===== src/rtl/sram_like_arbiter.sv =====
// Arbiter that lets the inst and data sram-like masters share one downstream bus, one transaction at a time.
// Define ARB_RR_EN for round-robin tie-breaking; otherwise data has fixed priority over inst.
module sram_like_arbiter #(
    parameter int ADDR_W = 32,
    parameter int DATA_W = 32
) (
    input  logic              clk_i,
    input  logic              rst_i,
    input  logic              inst_req_i,
    input  logic              inst_wr_i,
    input  logic [1:0]        inst_size_i,
    input  logic [ADDR_W-1:0] inst_addr_i,
    input  logic [DATA_W-1:0] inst_wdata_i,
    output logic [DATA_W-1:0] inst_rdata_o,
    output logic              inst_addr_ok_o,
    output logic              inst_data_ok_o,
    input  logic              data_req_i,
    input  logic              data_wr_i,
    input  logic [1:0]        data_size_i,
    input  logic [ADDR_W-1:0] data_addr_i,
    input  logic [DATA_W-1:0] data_wdata_i,
    output logic [DATA_W-1:0] data_rdata_o,
    output logic              data_addr_ok_o,
    output logic              data_data_ok_o,
    output logic              m_req_o,
    output logic              m_wr_o,
    output logic [1:0]        m_size_o,
    output logic [ADDR_W-1:0] m_addr_o,
    output logic [DATA_W-1:0] m_wdata_o,
    input  logic [DATA_W-1:0] m_rdata_i,
    input  logic              m_addr_ok_i,
    input  logic              m_data_ok_i
);

    typedef enum logic [1:0] {IDLE, ADDR, DATA} state_t;

    state_t            state_q, state_d;
    logic              owner_q, owner_d;
    logic              wr_q, wr_d;
    logic [1:0]        size_q, size_d;
    logic [ADDR_W-1:0] addr_q, addr_d;
    logic [DATA_W-1:0] wdata_q, wdata_d;
    logic              winner;
    logic              done;

    assign inst_rdata_o = m_rdata_i;
    assign data_rdata_o = m_rdata_i;

`ifdef ARB_RR_EN
    logic last_owner_q, last_owner_d;

    // On a tie the master that did not win last time goes first.
    always_comb begin
        winner = data_req_i;
        if (inst_req_i && data_req_i) begin
            winner = ~last_owner_q;
        end
    end

    always_ff @(posedge clk_i) begin
        if (rst_i) begin
            last_owner_q <= 1'b0;
        end else begin
            last_owner_q <= last_owner_d;
        end
    end
`else
    always_comb begin
        winner = data_req_i;
    end
`endif

    always_ff @(posedge clk_i) begin
        if (rst_i) begin
            state_q <= IDLE;
            owner_q <= 1'b0;
            wr_q    <= 1'b0;
            size_q  <= '0;
            addr_q  <= '0;
            wdata_q <= '0;
        end else begin
            state_q <= state_d;
            owner_q <= owner_d;
            wr_q    <= wr_d;
            size_q  <= size_d;
            addr_q  <= addr_d;
            wdata_q <= wdata_d;
        end
    end

    always_comb begin
        state_d        = state_q;
        owner_d        = owner_q;
        wr_d           = wr_q;
        size_d         = size_q;
        addr_d         = addr_q;
        wdata_d        = wdata_q;
`ifdef ARB_RR_EN
        last_owner_d   = last_owner_q;
`endif
        done           = 1'b0;
        inst_addr_ok_o = 1'b0;
        data_addr_ok_o = 1'b0;
        m_req_o        = 1'b0;
        m_wr_o         = 1'b0;
        m_size_o       = '0;
        m_addr_o       = '0;
        m_wdata_o      = '0;

        case (state_q)
            IDLE: begin
                if (inst_req_i || data_req_i) begin
                    owner_d        = winner;
                    wr_d           = winner ? data_wr_i    : inst_wr_i;
                    size_d         = winner ? data_size_i  : inst_size_i;
                    addr_d         = winner ? data_addr_i  : inst_addr_i;
                    wdata_d        = winner ? data_wdata_i : inst_wdata_i;
                    inst_addr_ok_o = ~winner;
                    data_addr_ok_o = winner;
`ifdef ARB_RR_EN
                    last_owner_d   = winner;
`endif
                    state_d        = ADDR;
                end
            end
            ADDR: begin
                m_req_o   = 1'b1;
                m_wr_o    = wr_q;
                m_size_o  = size_q;
                m_addr_o  = addr_q;
                m_wdata_o = wdata_q;
                // A slave may accept and complete in the same cycle.
                if (m_addr_ok_i) begin
                    if (m_data_ok_i) begin
                        done    = 1'b1;
                        state_d = IDLE;
                    end else begin
                        state_d = DATA;
                    end
                end
            end
            DATA: begin
                if (m_data_ok_i) begin
                    done    = 1'b1;
                    state_d = IDLE;
                end
            end
            default: state_d = IDLE;
        endcase

        inst_data_ok_o = done & ~owner_q;
        data_data_ok_o = done & owner_q;

        // Reset silences every strobe immediately, even mid-transaction.
        if (rst_i) begin
            state_d        = IDLE;
            inst_addr_ok_o = 1'b0;
            data_addr_ok_o = 1'b0;
            inst_data_ok_o = 1'b0;
            data_data_ok_o = 1'b0;
            m_req_o        = 1'b0;
            m_wr_o         = 1'b0;
            m_size_o       = '0;
            m_addr_o       = '0;
            m_wdata_o      = '0;
        end
    end

endmodule


===== config.mk =====
export PLATFORM = asap7
export DESIGN_NAME = sram_like_arbiter
export DESIGN_NICKNAME = d
export VERILOG_FILES = /design/src/rtl/sram_like_arbiter.sv
export SDC_FILE = /design/constraint.sdc
export NUM_CORES = 1
export LEC_CHECK = 0
export BUFFER_PORTS_ARGS = -buffer_cell BUFx3_ASAP7_75t_R
export CAP_MARGIN = 20
export CORE_MARGIN = 2
export CORE_UTILIZATION = 25
export CORNER = TC
export CTS_CLUSTER_DIAMETER = 40
export DETAILED_ROUTE_END_ITERATION = 6
export GPL_TIMING_DRIVEN = 0
export RECOVER_POWER = 100
export SLEW_MARGIN = 20
export SYNTH_ARGS = -nofsm -noshare
export SYNTH_HDL_FRONTEND = slang
export SYNTH_SLANG_ARGS = --single-unit

===== constraint.sdc =====
# times in ps, capacitances in fF
create_clock -name clk_i -period 255 [get_ports clk_i]
set_input_delay 25.5 -clock clk_i [delete_from_list [all_inputs] [get_ports clk_i]]
set_output_delay 25.5 -clock clk_i [all_outputs]
set_load 2 [all_outputs]

* After elaboration in Yosys (flattened, before gate mapping) *
Cells that the tools add are included.

operators by class
  reductions and logical operators = 4
  equal/unequal tests = 5
  bitwise logic cells = 4
  multiplexer cells = 30

operator list
  cell                  count
  $mux W32              6
  $mux W1               15
  $mux W2               7
  $ne A2 B2 Y1 const B  3
  $pmux W2 S3           1
  $reduce_and A3 Y1     1
  $and A1 B1 Y1         2
  $eq A2 B1 Y1 const B  1
  $eq A2 B2 Y1 const B  1
  $logic_not A2 Y1      1
  $not A1 Y1            2
  $pmux W1 S2           1
  $reduce_and A2 Y1     1
  $logic_or A1 B1 Y1    1

word-level totals
  register bits after elaboration = 70
  input port bits = 172
  word-level logic and storage cells = 49
  output and inout bits = 136

* Longest topological paths before layout *
  depth after elaboration = 5
  depth in mapped cells = 6
  mapped depth without buffers = 3

* Least setup slack after synthesis *
No wires, ideal clock.

  kind = flip-flop to output port
  from = reg state_q[1]
  to = out m_addr_o[13]
  required time = 229.5 ps
  data arrival time = 205.9 ps
  buffers on the path = 3
  cell stages (with the launch flop) = 7
  path slack = 23.6 ps
  cells stage by stage = DFFHQNx1 INVx1 OR3x1 BUFx3 BUFx3 BUFx4f NOR2x1

on the way
  cells in the longest elaborated chain, start to end = 3

ends and longest elaborated chain
  element                 RTL line  RTL
  start, declared         37        state_t state_q, state_d;
  start signal, assigned  82        state_q <= state_d;
  $eq A2 B1 Y1            110       case (state_q)
  $mux W32                110
  $mux W32                155       if (rst_i) begin
  end, declared           28        output logic [ADDR_W-1:0] m_addr_o,

No other way between the ends.

* Worst setup path in the final report *
  from = reg state_q[1]
  to = out m_addr_o[16]

The elaborated chain is that of the path after synthesis.

==> flow_summary.yaml <==
power_and_ir_drop:
  power.ir.vdd_worst_mv: 3.23
  power.share.sequential_pct: 36.4
  comb_power_share_pct: 33.0
  static-leakage-power_nw: 101
  clock_power_share_pct: 30.6
  switching_share_pct: 28.9
  power_switching_mw: 0.316
  pwr_density_cell_mw_per_mm2: 10000
  power_report.internal_total_mw: 0.780
synthesis:
  ys_seq_area_share_pct: 31.4
  avgSynthCellArea_um2: 0.121
  synth_adder_area_share_pct: 0
  synth_compound_area_share_pct: 30.9
  yosys.area_share.simple_pct: 19.7
  synthCells: 539
  synth_warnings: 1
  synth-seq-cells: 70
  postSynthNetCount: 711
  synthesis.area_um2: 65.1
  synth_cell_types: 15
  synth_comb_area_leader: "compound AO/OA/AOI/OAI gates"
  synth_xor_xnor_area_share_pct: 0
floorplan:
  std_cell_rows: 59
  dieHeight_um: 20.1
  initial_utilization_pct: 25.5
  dieArea_um2: 405
  floorplan.io_pins: 308
  die_width_um: 20.1
  floorplan.core_area_um2: 255
drt:
  vias_per_cell: 5.80
  route.final.wire_length_um: 2440
  routed-via-count: 6387
  detail_route.drc_violations: 0
  detailed_route_iter0_violations: 122
  drt.antenna.violating_nets: 0
  routed_wire_length_per_instance_um: 2.22
  drt_pre_antenna_iters: 4
run:
  cap_viol_max_count: 0
placed_design:
  routabilityCongestion: 0.517
  dp_hpwl_um: 1900
  dp.cells: 931
  io_buffers: 274
  placement.cell_area_um2: 92.5
timing:
  unrepaired_setup_endpoints_after_global_routing: "true"
  period_share_pct: 116
  timing.final.crit_period_ps: 296
  fin_setup_tns_ps: -2634
  layout_setup_ws_ps: -41.1
  fmax_mhz: 3380
  worst_slew_pin_slew_ps: 61.0
  finalHoldWorstSlack_ps: 10.3
  final-hold-violation-count: 0
  timing.final.max_slew_violations: 0
  headroom_to_the_max_slew_limit_pct: 80.9
  final.setup_skew_ps: 4.18
  setup_violations: 99
layout:
  multiInputGateArea_um2: 33.5
  final_core_util_pct: 42.9
  sequential_cell_area_um2: 20.4
  final-instance-count-excl-fill: 1102
  finish.net_count: 1151
  area_delta_synth_final_pct: 68.3
  drive_gt1_share_pct: 65.2
  fillCellCount: 1335
  insertedDiodeCount: 0
  finish.instance_area_um2: 109
critical_path:
  critPathSlowestCell: "DFFHQNx1"
  timing.critical_path.mode_cell: "BUFx6f"
  critical_path_class: "flop to output pin"
  r2r_cells: 7
  arrival_ps: 271
  crit_chain: "INVx2 -> OR3x1 -> BUFx6f -> BUFx12f -> BUFx6f -> NOR2x1 -> BUFx3"
  timing.critical_path.fanout_max: 7
  cp-start-kind: "flop"
  cpPeakStageDelay_ps: 61
  critPathCaptureType: "output pin"
  worst-endpoint-required_ps: 230
status:
  run_status: "finished with violations"
  failed_checks: "setup timing"
clock_tree:
  tritoncts_clock_tree: "built"
  cts.sink_count: 70
  clkLatencyLatePin_ps: 65
  numCtsBuffers: 9
  ctsLongestPathBuffers: 2
  clk_transition_reported_paths_ps: 26
  clock_tree.root_cell: "BUFx4"
  htree_num_levels: 3
grt:
  grt_max_degree: 14
  global_route_wire_length_before_repair_um: 3620
  number_of_global_route_vias_before_repair: 6419
  grt_usage_pct: 7.03
  overflow: 0
hold_path:
  hold_crit_class: "primary input to flop"
  worstHoldPathCells: 5
per-layer routing:
layer / up-vias / track usage, % / wire length (um)
M1: 2601 / - / -
M6: 0 / 0 / 0
M7: - / 0 / 0
M5: 0 / 4.35 / 250
M3: 431 / 13.2 / 1060
M2: 3165 / 13.5 / 870
M4: 190 / 3.63 / 262
power by group through the flow:
stage          Sequential (mW)  Clock (mW)  Combinational [mW]
4_1_cts                  0.398       0.342               0.360
2_1_floorplan            0.408           0               0.182
6_report                 0.399       0.335               0.362
3_3_place_gp             0.411           0               0.298
3_5_place_dp             0.411           0               0.299
5_1_grt                  0.402       0.351               0.381
path summary, 6_finish.rpt:
check	startpoint	end	slack, ps
setup reg to reg	state_q[1]	wdata_q[2]	-7
hold reg to reg	wdata_q[20]	wdata_q[20]	60
setup / recovery	state_q[1]	m_addr_o[16]	-41
hold / removal	inst_req_i	state_q[0]	10
per-stage QoR:
step,power [mW],setup slack (ps)
finish,1.10,-41.1
global route,1.13,-54.5
CTS,1.10,-46.5
detailed placement,0.709,-14.2
global placement,0.709,-12.3
floorplan,0.591,23.6
synthesized netlist by cell type:
master    instances  area share [%]
AND2x2            2            0.27
AND3x1            2            0.27
AND4x1            2            0.31
AO21x1            1            0.13
AOI211x1         67              18
BUFx2            96              11
BUFx3             7            0.94
BUFx4f            4            0.72
BUFx6f            3            0.67
DFFHQNx1         70              31
INVx1            74             5.0
NAND2x1          69             9.3
NOR2x1           69             9.3
OA211x2          71              13
OR3x1             2            0.27
critical path, delay by kind of cell, from the launching register on:
family | cells | cell delay [ps]
buffers and inverters | 5 | 98
DFF | 1 | 61
and+or+nand+nor | 2 | 42
kinds of logic (layout without fill, tap and decap cells):
| logic type | count (synthesis) | in the layout |
|---|---|---|
| AO/OA/AOI/OAI | 139 | 139 |
| buffers and inverters | 184 | 629 |
| AND/OR/NAND/NOR | 146 | 146 |
| flip-flops | 70 | 70 |
placed cells by master, fill, tap and decap left out, types with 9 or more instances in the layout:
cell and n:
BUFx12f 11, INVx1 71, BUFx4 9, DFFHQNx1 70
NOR2x1 58, NOR2x2 11, AOI211x1 67, BUFx3 215
BUFx2 291, OA211x2 71, NAND2x1 69, BUFx6f 21
state kept, by name, summed over array words and instances, names as in the netlist:
register	flops
addr_q	32
owner_q	1
size_q	2
state_q	2
wdata_q	32
wr_q	1
layout make-up:
cell class | instances | area share, %
repair buffers | 429 | 33.2
flip-flops and latches | 70 | 18.6
multi-input cells | 285 | 30.6
clock inverters | 3 | 0.253
well taps | 118 | 3.14
plain buffers | 110 | 8.87
inverters | 74 | 3.02
clock buffers | 13 | 2.22
what timing repair did:
item,CTS,global route
setup buffers,11,2
endpoints found under the setup margin,72,130
endpoints found under the hold margin,69,0
gates cloned,2,2
pin swaps,6,3
hold buffers,138,0
resized for setup,31,41
Note: power is estimated with default switching activity, not from simulation.
